$ cat src/rtl/udp_tx_arbiter.sv
// Packet-granular round-robin arbiter sharing one UDP TX meta/stream channel.
// Grant is registered in IDLE; meta and data are muxed combinationally from it.
module udp_tx_arbiter #(
    parameter int NUM_REQ = 2,
    parameter int IDX_W   = 1
) (
    input  logic                     udp_clk,
    input  logic                     udp_reset,

    input  logic [NUM_REQ-1:0]       s_udp_meta_valid,
    input  logic [NUM_REQ*88-1:0]    s_udp_meta_bits,
    output logic [NUM_REQ-1:0]       s_udp_meta_ready,

    input  logic [NUM_REQ-1:0]       s_data_stream_tvalid,
    input  logic [NUM_REQ-1:0]       s_data_stream_tfirst,
    input  logic [NUM_REQ-1:0]       s_data_stream_tlast,
    input  logic [NUM_REQ*256-1:0]   s_data_stream_tdata,
    input  logic [NUM_REQ*32-1:0]    s_data_stream_tkeep,
    output logic [NUM_REQ-1:0]       s_data_stream_tready,

    output logic                     m_udp_meta_valid,
    output logic [31:0]              m_udp_meta_ip_addr,
    output logic [5:0]               m_udp_meta_ip_dscp,
    output logic [1:0]               m_udp_meta_ip_ecn,
    output logic [15:0]              m_udp_meta_dst_port,
    output logic [15:0]              m_udp_meta_src_port,
    output logic [15:0]              m_udp_meta_data_len,
    input  logic                     m_udp_meta_ready,

    output logic                     m_data_stream_tvalid,
    output logic [255:0]             m_data_stream_tdata,
    output logic [31:0]              m_data_stream_tkeep,
    output logic                     m_data_stream_tfirst,
    output logic                     m_data_stream_tlast,
    input  logic                     m_data_stream_tready,

    output logic [IDX_W-1:0]         grant_idx,
    output logic                     grant_active
);

    localparam int MW = 88;
    localparam int DW = 256;
    localparam int KW = 32;

    typedef enum logic [1:0] {
        IDLE = 2'd0,
        META = 2'd1,
        DATA = 2'd2
    } state_t;

    state_t           state;
    state_t           state_nx;
    logic [IDX_W-1:0] grant;
    logic [IDX_W-1:0] grant_nx;
    logic [IDX_W-1:0] rr_ptr;
    logic [IDX_W-1:0] rr_ptr_nx;

    logic [IDX_W-1:0] win_idx;
    logic             win_found;

    logic [MW-1:0]    meta_slot;
    logic             in_meta;
    logic             in_data;
    logic             meta_hs;
    logic             beat_hs;

    // Folds an index in [0, 2*NUM_REQ) back into [0, NUM_REQ).
    function automatic logic [IDX_W-1:0] wrap_idx(input int v);
        if (v >= NUM_REQ) begin
            return IDX_W'(v - NUM_REQ);
        end
        return IDX_W'(v);
    endfunction

    always_comb begin
        win_found = 1'b0;
        win_idx   = '0;
        for (int k = 0; k < NUM_REQ; k++) begin
            if (!win_found &&
                s_udp_meta_valid[wrap_idx(int'(rr_ptr) + k)]) begin
                win_found = 1'b1;
                win_idx   = wrap_idx(int'(rr_ptr) + k);
            end
        end
    end

    assign in_meta = (state == META);
    assign in_data = (state == DATA);

    assign meta_hs = m_udp_meta_valid & m_udp_meta_ready;
    assign beat_hs = m_data_stream_tvalid & m_data_stream_tready;

    always_ff @(posedge udp_clk) begin
        if (!udp_reset) begin
            state  <= IDLE;
            grant  <= '0;
            rr_ptr <= '0;
        end else begin
            state  <= state_nx;
            grant  <= grant_nx;
            rr_ptr <= rr_ptr_nx;
        end
    end

    always_comb begin
        state_nx  = state;
        grant_nx  = grant;
        rr_ptr_nx = rr_ptr;
        unique case (state)
            IDLE: begin
                if (win_found) begin
                    grant_nx = win_idx;
                    state_nx = META;
                end
            end
            META: begin
                // A dropped meta valid keeps the grant; no re-arbitration.
                if (meta_hs) begin
                    state_nx = DATA;
                end
            end
            DATA: begin
                if (beat_hs && m_data_stream_tlast) begin
                    state_nx  = IDLE;
                    rr_ptr_nx = wrap_idx(int'(grant) + 1);
                end
            end
            default: begin
                state_nx = IDLE;
            end
        endcase
    end

    assign meta_slot = s_udp_meta_bits[grant*MW +: MW];

    assign m_udp_meta_valid    = in_meta & s_udp_meta_valid[grant];
    assign m_udp_meta_ip_addr  = meta_slot[87:56];
    assign m_udp_meta_ip_dscp  = meta_slot[55:50];
    assign m_udp_meta_ip_ecn   = meta_slot[49:48];
    assign m_udp_meta_dst_port = meta_slot[47:32];
    assign m_udp_meta_src_port = meta_slot[31:16];
    assign m_udp_meta_data_len = meta_slot[15:0];

    assign m_data_stream_tvalid = in_data & s_data_stream_tvalid[grant];
    assign m_data_stream_tdata  = s_data_stream_tdata[grant*DW +: DW];
    assign m_data_stream_tkeep  = s_data_stream_tkeep[grant*KW +: KW];
    assign m_data_stream_tfirst = s_data_stream_tfirst[grant];
    assign m_data_stream_tlast  = s_data_stream_tlast[grant];

    always_comb begin
        s_udp_meta_ready            = '0;
        s_data_stream_tready        = '0;
        s_udp_meta_ready[grant]     = in_meta & m_udp_meta_ready;
        s_data_stream_tready[grant] = in_data & m_data_stream_tready;
    end

    assign grant_idx    = grant;
    assign grant_active = (state != IDLE);

endmodule

$ cat config.mk
export PLATFORM = ihp-sg13g2
export DESIGN_NAME = udp_tx_arbiter
export DESIGN_NICKNAME = d
export VERILOG_FILES = /design/src/rtl/udp_tx_arbiter.sv
export SDC_FILE = /design/constraint.sdc
export NUM_CORES = 1
export LEC_CHECK = 0
export BUFFER_PORTS_ARGS = -buffer_cell sg13g2_buf_2
export CAP_MARGIN = 20
export CORE_AREA = 18 18 377 380
export CTS_BUF_LIST = sg13g2_buf_8
export DETAILED_ROUTE_END_ITERATION = 8
export DIE_AREA = 0 0 395 398
export SETUP_SLACK_MARGIN = 0.02
export SYNTH_ARGS = -nofsm -noshare
export SYNTH_HDL_FRONTEND = slang
export SYNTH_SLANG_ARGS = --single-unit
export TNS_END_PERCENT = 5
$ cat constraint.sdc
create_clock -name udp_clk -period 1 [get_ports udp_clk]
set_clock_uncertainty 0.15 [all_clocks]
set_input_delay 0.3 -clock udp_clk [delete_from_list [all_inputs] [get_ports udp_clk]]
set_output_delay 0.3 -clock udp_clk [all_outputs]
set_load 0.01 [all_outputs]
==> run_results.csv, run 1 <==
group,metric,value,unit
timing,max-slew-margin-rel,0.938,
logic_synthesis,yosys_most_used_dff,"dfrbpq_1",
final_layout,nets,2454,
routing,dr.pass1.iters,4,
logic_synthesis,ys_seq_elements,4,
routing,drt-metal2-wl,64000,um
final_layout,stdcell_count,1703,
run_status,outcome,"finished with violations",
routing,num_vias,9440,
die,tapCellCount,0,
clock_tree,cts_tree,"built",
routing,wl_metal4,5310,um
routing,final_antenna_net_count,0,
routing,drc,0,
final_layout,nFillCells,9530,
critical_path,worstSetupStartpoint,"grant_idx$_SDFFE_PN0P_",
clock_tree,postCtsHoldBufs,0,
global_routing,grt_max_degree,9,
place,port_buffers,1149,
global_routing,grt_pass1_vias,9870,
routing,wl_metal3,68400,um
power_and_ir_drop,power.leakage,6890,nW
logic_synthesis,avgSynthCellArea,17.3,sq um
critical_path,crit_fanout,8,
global_routing,grt_antenna_before_repair,32,
die,start_util,0.0612,
power_and_ir_drop,peakVddDrop,1960,uV
die,io_pins,1150,
timing,worst_pin_slew,156,ps
die,core,0.129,sq mm
job,cap_violations,0,
die,dieArea,0.157,sq mm
timing,final.min_clock_period,1550,ps
clock_tree,cts-root-buf,"buf_8",
power_and_ir_drop,p_per_area,271,mW/mm^2
global_routing,grt-ovfl-total,0,
die,dieWidth,395,um
logic_synthesis,synthCells,456,
clock_tree,path_clk_slew,20,ps
timing,timing.final.crit_share,1.55,
place,gp_congestion,0.746,
final_layout,final_core_util,0.167,
timing,rsz0062_at_grt,"yes",
final_layout,drive_gt1_frac,0.751,
global_routing,metal2_usage,0.225,
logic_synthesis,yosysTopAreaCell,"mux2_1",
global_routing,grt_use_metal3,0.191,
global_routing,use_metal4,0.0125,
critical_path,r2r_start,"grant_idx$_SDFFE_PN0P_",
global_routing,grt_pass1_wl,161000,um
critical_path,crit_required,550,ps
routing,viasPerCell,5.54,
routing,drt_first_iter_violations,719,
timing,finalHoldViolCount,0,
logic_synthesis,synth.top_cell.area_share,0.875,
critical_path,cp_data_arrival_time,1100,ps
routing,wl,139000,um
die,die_h,398,um
min_path,hold_start,"state[1]$_SDFFE_PN0P_",
run_status,failed_checks,"setup timing",
global_routing,grt_usage,0.108,
timing,setup_viol,390,
logic_synthesis,ys_warn_count,1,
timing,drv_slew,0,
final_layout,area_delta_synth_final,173,%
logic_synthesis,ys_top_cells_by_area,"mux2_1, buf_2, dfrbpq_1, buf_4, buf_8",
timing,layout_setup_ws,-550,ps
min_path,holdCritPathClass,"reg -> reg",
logic_synthesis,synth.distinct_cells,23,
final_layout,fin_area,0.0215,sq mm
power_and_ir_drop,total_power,5.81,mW
timing,achievable-frequency,645,MHz
routing,wire_per_inst,81.3,um
logic_synthesis,synth_area,0.00788,sq mm
die,fp-row-count,95,
clock_tree,cts.sinks,4,
critical_path,critPathKind,"reg -> out",
place,dp_hpwl,134000,um
timing,fanout_violations,0,
place,placed_cell_area,0.0191,sq mm
critical_path,endpoint_kind,"output port",
global_routing,busiest_layer,"Metal2",
critical_path,startpoint_type,"flip-flop",
clock_tree,h-tree-depth,1,
clock_tree,clockBufferDepth,2,
place,numPlacedInstances,1671,
clock_tree,insertion_delay,120,ps
clock_tree,cts_buffers,3,
logic_synthesis,seq_area_frac_synth,0.0249,
worst paths after layout:
path,cells after the start,slack [ps],to
max,5,-550,m_data_stream_tdata[243]
min,2,230,state[0]$_SDFFE_PN0P_
max reg2reg,7,-380,state[1]$_SDFFE_PN0P_
min reg2reg,2,230,state[0]$_SDFFE_PN0P_
per-layer routing:
| metal | part of all wire | vias to the layer above |
|---|---|---|
| Metal4 | 0.038 | 42 |
| Metal3 | 0.49 | 362 |
| Metal2 | 0.46 | 4827 |
| Metal1 | - | 4209 |
| Metal5 | 0.0060 | - |
cell usage after synthesis, types with 2 or more instances:
cell      instances
mux2_1          380
buf_8             3
buf_4             8
nand2_1           3
buf_2            31
and2_1            3
dfrbpq_1          4
o21ai_1           2
and3_1            3
inv_1             3
nor2_1            4
state kept, by name, summed over array words and instances (netlist names):
register and count:
state 2, grant_idx 1, rr_ptr 1
worst max-delay path, cell delays in order, from the launching register on:
cell      delay, ps
dfrbpq_2        270
buf_1           200
buf_4           170
buf_1            90
mux2_1          160
buf_2            90
metrics by stage:
step | setup WS [ps] | TNS, ps | hold slack (ps)
floorplan | -87.4 | -32370 | 116
CTS | -600 | -196830 | 221
finish | -550 | -172760 | 228
global placement | -587 | -152460 | 193
global route | -636 | -212210 | 225
detailed placement | -616 | -154330 | 203
where the power goes:
| part | switching (mW) | total, mW | internal, mW |
|---|---|---|---|
| logic | 2.35 | 5.26 | 2.90 |
| registers | 0.00835 | 0.236 | 0.228 |
| clock network | 0.0883 | 0.318 | 0.223 |
cell usage in the layout (no fill, tap or decap):
| cell | Yosys | layout |
|---|---|---|
| nor2b_1 | 1 | 1 |
| nand2b_1 | 1 | 1 |
| nand3_1 | 1 | 1 |
| tiehi | 1 | 4 |
| antennanp | 0 | 14 |
| and2_1 | 3 | 3 |
| nor2b_2 | 1 | 1 |
| and4_1 | 1 | 1 |
| o21ai_1 | 2 | 2 |
| mux2_2 | 1 | 29 |
| buf_8 | 3 | 59 |
| mux2_1 | 380 | 352 |
| inv_1 | 3 | 3 |
| nor2_2 | 0 | 1 |
| and3_1 | 3 | 3 |
| dfrbpq_2 | 0 | 1 |
| dfrbpq_1 | 4 | 3 |
| a21oi_1 | 1 | 1 |
| nor4_1 | 1 | 1 |
| buf_16 | 1 | 25 |
| buf_2 | 31 | 1022 |
| nand2_1 | 3 | 3 |
| buf_1 | 0 | 36 |
| nand4_1 | 1 | 1 |
| nor3_1 | 1 | 1 |
| inv_2 | 0 | 1 |
| nor2_1 | 4 | 3 |
| buf_4 | 8 | 130 |
area by class of cell:
cell class	instances	area, sq um	share of cell area
tie	4	29.0	0.00135
inverter	3	18.1	0.000845
antenna	14	76.2	0.00355
sequential	4	198	0.00921
clock inverter	1	5.44	0.000254
multi-input combinational	405	7200	0.335
timing repair buffer	1269	13900	0.646
clock buffer	3	70.8	0.00330
repair_timing:
action,CTS,global route
endpoints found under the hold margin,0,0
setup buffers,6,10
gates resized for setup,249,33
setup endpoints to repair,390,390
logic make-up (layout without fill, tap and decap cells):
logic type             count (synthesis)  after routing  synth area share
multiplexers                         381            381             0.878
buffers and inverters                 46           1276            0.0673
AND/OR/NAND/NOR                       21             21            0.0256
flip-flops                             4              4            0.0249
AO/OA/AOI/OAI                          3              3           0.00346
other                                  1             18          0.000921
(Power assumes the default switching activity.)
==> inputs of run 2 (changes only) <==
==> constraint.sdc (replaced) <==
create_clock -name udp_clk -period 1.5 [get_ports udp_clk]
set_clock_uncertainty 0.15 [all_clocks]
set_input_delay 0.45 -clock udp_clk [delete_from_list [all_inputs] [get_ports udp_clk]]
set_output_delay 0.45 -clock udp_clk [all_outputs]
set_load 0.01 [all_outputs]
==> run_results.csv, run 2 (synthesized netlist as in run 1, its figures left out) <==
group,metric,value,unit
place,port_buffers,1149,
routing,wl,125000,um
critical_path,cp_data_arrival_time,1080,ps
global_routing,grt-ovfl-total,0,
die,dieWidth,395,um
die,die_h,398,um
critical_path,critPathKind,"reg -> out",
routing,dr.pass1.iters,5,
timing,worst_pin_slew,182,ps
power_and_ir_drop,peakVddDrop,2280,uV
final_layout,layout_commonest_cell,"buf_2",
routing,viasPerCell,5.52,
routing,final_antenna_net_count,0,
die,dieArea,0.157,sq mm
global_routing,grt_pass1_wl,147000,um
place,gp_congestion,0.729,
timing,layout_setup_ws,-177,ps
critical_path,startpoint_type,"flip-flop",
global_routing,grt_pass1_vias,9786,
clock_tree,clockBufferDepth,2,
timing,hold_slack,163,ps
routing,wire_per_inst,74.4,um
critical_path,reg2reg_depth,5,
timing,final.min_clock_period,1680,ps
power_and_ir_drop,power.leakage,6920,nW
clock_tree,cts_tree,"built",
routing,drc,0,
timing,max-slew-margin-rel,0.928,
place,post-place-ws,-324,ps
timing,achievable-frequency,596,MHz
final_layout,largest_reg_flops,2,
final_layout,nets,2430,
global_routing,grt_antenna_before_repair,12,
routing,wl_metal3,54700,um
clock_tree,cts.sinks,4,
critical_path,reg2reg_to,"rr_ptr$_SDFFE_PN0P_",
timing,timing.final.crit_share,1.12,
final_layout,drive_gt1_frac,0.758,
die,fp-row-count,95,
die,core,0.129,sq mm
die,tapCellCount,0,
timing,drv_slew,0,
final_layout,area_delta_synth_final,159,%
job,cap_violations,0,
timing,setup-tns-final,-21210,ps
critical_path,crit_required,900,ps
global_routing,grt_max_degree,9,
min_path,hold_start,"state[1]$_SDFFE_PN0P_",
critical_path,reg2reg_slack,330,ps
clock_tree,cts-root-buf,"buf_8",
timing,setup_viol,289,
place,placed_cell_area,0.0189,sq mm
routing,wl_metal4,4080,um
timing,rsz0062_at_grt,"yes",
clock_tree,insertion_delay,120,ps
final_layout,fin_area,0.0204,sq mm
clock_tree,path_clk_slew,20,ps
critical_path,r2r_start,"grant_idx$_SDFFE_PN0P_",
critical_path,endpoint_kind,"output port",
die,io_pins,1150,
clock_tree,h-tree-depth,1,
run_status,failed_checks,"setup timing",
global_routing,grt_usage,0.0967,
timing,finalHoldViolCount,0,
power_and_ir_drop,p_per_area,176,mW/mm^2
min_path,min_to,"state[0]$_SDFFE_PN0P_",
clock_tree,cts_buffers,3,
routing,num_vias,9241,
final_layout,final_cell_mix,"buf_2, mux2_1, buf_4, buf_8, mux2_2",
die,start_util,0.0612,
min_path,holdCritPathClass,"reg -> reg",
final_layout,largest-register,"state",
routing,drt_first_iter_violations,670,
routing,drt-metal2-wl,64800,um
critical_path,crit_fanout,8,
timing,fanout_violations,0,
run_status,outcome,"finished with violations",
min_path,hold_depth,1,
place,dp_hpwl,120000,um
final_layout,final_core_util,0.159,
run 2: cell count changes in the layout (fill, tap and decap cells not counted), moves of 3 or more:
cell / change
buf_2: +56
buf_4: -34
buf_1: -20
buf_8: -14
buf_16: -12
mux2_1: +4
mux2_2: -4
antennanp: -3
run 2: area by class of cell:
cell class                 instances  area [sq um]
fill                            9597        108000
timing repair buffer            1245         12900
sequential                         4           198
multi-input combinational        405          7190
inverter                           3          16.3
tie                                4          29.0
clock buffer                       3          70.8
antenna                           11          59.9
run 2: layer usage:
| metal | GRT usage | vias up | share of wire |
|---|---|---|---|
| Metal1 | - | 4152 | - |
| Metal3 | 0.153 | 358 | 0.44 |
| Metal5 | 0.00551 | - | 0.0079 |
| Metal2 | 0.228 | 4717 | 0.52 |
| Metal4 | 0.00659 | 14 | 0.033 |
run 2: worst max-delay path by stage:
stage	slack [ps]	depth (start not counted)	from	endpoint
3_3_place_gp	-170	5	grant_idx$_SDFFE_PN0P_	m_data_stream_tdata[48]
6_report	-180	5	grant_idx$_SDFFE_PN0P_	m_udp_meta_ip_ecn[1]
4_1_cts	-200	6	grant_idx$_SDFFE_PN0P_	m_data_stream_tdata[8]
5_1_grt	-250	6	grant_idx$_SDFFE_PN0P_	m_data_stream_tdata[8]
3_5_place_dp	-320	6	grant_idx$_SDFFE_PN0P_	m_data_stream_tdata[166]
2_1_floorplan	140	4	grant_idx$_SDFFE_PN0P_	m_data_stream_tdata[208]
run 2: repair_timing:
item                                    4_1_cts  5_1_grt
endpoints found under the hold margin         0        0
gates resized for setup                     166       38
setup buffers                                 1        7
hold buffers                                  0        0
endpoints found under the setup margin      383      384
run 2: power breakdown:
| group | switching (mW) | internal [mW] |
|---|---|---|
| Sequential | 0.00463 | 0.152 |
| Clock | 0.0389 | 0.146 |
| Combinational | 1.47 | 1.78 |
run 2: critical path, stage by stage, from the launching register on:
cell	delay, ps
dfrbpq_2	200
buf_4	130
buf_8	100
buf_1	180
mux2_1	230
buf_2	100
run 2: through the flow:
step | instances | power, mW
final | 1675 | 3.60
after detailed placement | 1653 | 3.22
after floorplan | 459 | 1.18
after global routing | 1674 | 3.85
after CTS | 1657 | 3.60
after global placement | 1650 | 3.22
==> inputs of run 3 (changes only) <==
--- a/config.mk
+++ b/config.mk
@@ -7,10 +7,11 @@
 export LEC_CHECK = 0
 export BUFFER_PORTS_ARGS = -buffer_cell sg13g2_buf_2
 export CAP_MARGIN = 20
-export CORE_AREA = 18 18 377 380
+export CORE_AREA = 20 20 369 372
 export CTS_BUF_LIST = sg13g2_buf_8
 export DETAILED_ROUTE_END_ITERATION = 8
-export DIE_AREA = 0 0 395 398
+export DIE_AREA = 0 0 389 392
+export REMOVE_ABC_BUFFERS = 1
 export SETUP_SLACK_MARGIN = 0.02
 export SYNTH_ARGS = -nofsm -noshare
 export SYNTH_HDL_FRONTEND = slang
==> run_results.csv, run 3 (synthesized netlist as in run 1, its figures left out) <==
group,metric,value,unit
run_status,outcome,"finished with violations",
run_status,failed_checks,"setup timing",
clock_tree,h-tree-depth,1,
power_and_ir_drop,switchingPower,1.57,mW
final_layout,layout_commonest_cell,"buf_2",
critical_path,reg2reg_depth,6,
routing,dr.pass1.iters,5,
global_routing,grt_max_degree,9,
clock_tree,cts.sinks,4,
critical_path,r2r_start,"grant_idx$_SDFFE_PN0P_",
job,cap_violations,0,
final_layout,final_core_util,0.176,
timing,rsz0062_at_grt,"yes",
routing,wl,133000,um
clock_tree,cts-root-buf,"buf_8",
global_routing,grt_pass1_vias,9696,
timing,fanout_violations,0,
min_path,holdCritPathClass,"reg -> reg",
critical_path,crit_fanout,8,
final_layout,area_delta_synth_final,171,%
timing,max-slew-margin-rel,0.930,
power_and_ir_drop,combPwrFrac,0.904,
final_layout,largest_reg_flops,2,
final_layout,seqCellArea,198,sq um
power_and_ir_drop,power.leakage,6430,nW
critical_path,critPathKind,"reg -> out",
power_and_ir_drop,swShare,0.411,
die,fp-row-count,92,
timing,layout_setup_ws,-129,ps
global_routing,grt-ovfl-total,0,
final_layout,nFillCells,8882,
clock_tree,cts_buffers,3,
final_layout,fin_area,0.0214,sq mm
final_layout,stdcell_count,1668,
critical_path,startpoint_type,"flip-flop",
clock_tree,cts_tree,"built",
clock_tree,path_clk_slew,30,ps
die,dieArea,0.152,sq mm
global_routing,grt_usage,0.107,
routing,wl_metal3,62800,um
die,tapCellCount,0,
place,placed_cell_area,0.0191,sq mm
power_and_ir_drop,p_seq_frac,0.041,
critical_path,crit_required,900,ps
place,gp_congestion,0.770,
final_layout,nets,2425,
die,io_pins,1150,
timing,setup_viol,305,
critical_path,reg2reg_slack,220,ps
power_and_ir_drop,p_per_area,179,mW/mm^2
clock_tree,insertion_delay,120,ps
timing,final.min_clock_period,1630,ps
power_and_ir_drop,total_power,3.83,mW
timing,finalHoldViolCount,0,
routing,drt_first_iter_violations,614,
routing,wire_per_inst,79.6,um
final_layout,multiInputGateArea,0.00720,sq mm
die,start_util,0.0650,
critical_path,reg2reg_to,"rr_ptr$_SDFFE_PN0P_",
timing,worst_pin_slew,175,ps
die,die_h,392,um
power_and_ir_drop,peakVddDrop,2300,uV
critical_path,endpoint_kind,"output port",
routing,wl_metal4,3110,um
clock_tree,clockBufferDepth,2,
final_layout,final_cell_mix,"buf_2, mux2_1, buf_4, buf_8, mux2_2",
timing,timing.final.crit_share,1.09,
place,numPlacedInstances,1650,
routing,final_antenna_net_count,0,
timing,setup-tns-final,-16780,ps
routing,viasPerCell,5.54,
critical_path,cp_data_arrival_time,1030,ps
place,dp_hpwl,128000,um
die,core,0.121,sq mm
power_and_ir_drop,clockPowerShare,0.055,
timing,drv_slew,0,
critical_path,endpoint,"m_data_stream_tdata[218]",
global_routing,grt_pass1_wl,155000,um
critical_path,worstSetupStartpoint,"grant_idx$_SDFFE_PN0P_",
final_layout,largest-register,"state",
timing,achievable-frequency,614,MHz
final_layout,drive_gt1_frac,0.769,
place,port_buffers,1149,
routing,drt-metal2-wl,66000,um
routing,num_vias,9236,
power_and_ir_drop,intPower,2.25,mW
die,dieWidth,389,um
routing,drc,0,
global_routing,grt_antenna_before_repair,15,
## run 3: cell types whose count changed in the layout (fill, tap and decap cells not counted), sizes merged
cell / before / now
buf: 1248 / 1243
antennanp: 11 / 9
## run 3: cell type report
cell class                 count  share of cell area
timing repair buffer        1240               0.646
tie                            4             0.00136
sequential                     4             0.00925
multi-input combinational    405               0.337
antenna                        9             0.00229
inverter                       3            0.000764
clock buffer                   3             0.00331
## run 3: power by group through the flow
stage	Combinational (mW)	Sequential, mW	Clock, mW
CTS	3.44	0.156	0.219
floorplan	1.97	0.268	0
finish	3.46	0.156	0.210
global placement	3.13	0.157	0
detailed placement	3.14	0.157	0
global route	3.70	0.157	0.224
## run 3: stage by stage
step	hold slack [ps]	worst slack (ps)
finish	143	-129
global route	171	-213
CTS	149	-172
detailed placement	147	-113
global placement	129	-101
floorplan	116	-5660
## run 3: repair_timing
action | in CTS | in global routing
resized for setup | 237 | 55
setup endpoints to repair | 384 | 383
setup buffers | 2 | 4
endpoints found under the hold margin | 0 | 0
hold buffers | 0 | 0
## run 3: how the worst min path moves through the flow
stage                          startpoint                     to  cells past startpoint
finish              state[1]$_SDFFE_PN0P_  state[0]$_SDFFE_PN0P_                      1
CTS                 state[1]$_SDFFE_PN0P_  state[0]$_SDFFE_PN0P_                      1
detailed placement  state[1]$_SDFFE_PN0P_  state[0]$_SDFFE_PN0P_                      1
global placement    state[1]$_SDFFE_PN0P_  state[0]$_SDFFE_PN0P_                      1
global route        state[1]$_SDFFE_PN0P_  state[0]$_SDFFE_PN0P_                      1
floorplan           state[1]$_SDFFE_PN0P_  state[0]$_SDFFE_PN0P_                      1
## run 3: worst max-delay path: stages, from the launching register on
cell and delay, ps:
dfrbpq_2 220, buf_16 100, buf_8 100, buf_16 90, buf_8 80, mux2_2 210, buf_8 100
## run 3: layer usage
metal / vias up / share of wire / GRT usage
Metal1: 4150 / - / -
Metal4: 24 / 0.023 / 0.00685
Metal5: - / 0.0064 / 0.00684
Metal2: 4744 / 0.50 / 0.239
Metal3: 318 / 0.47 / 0.182
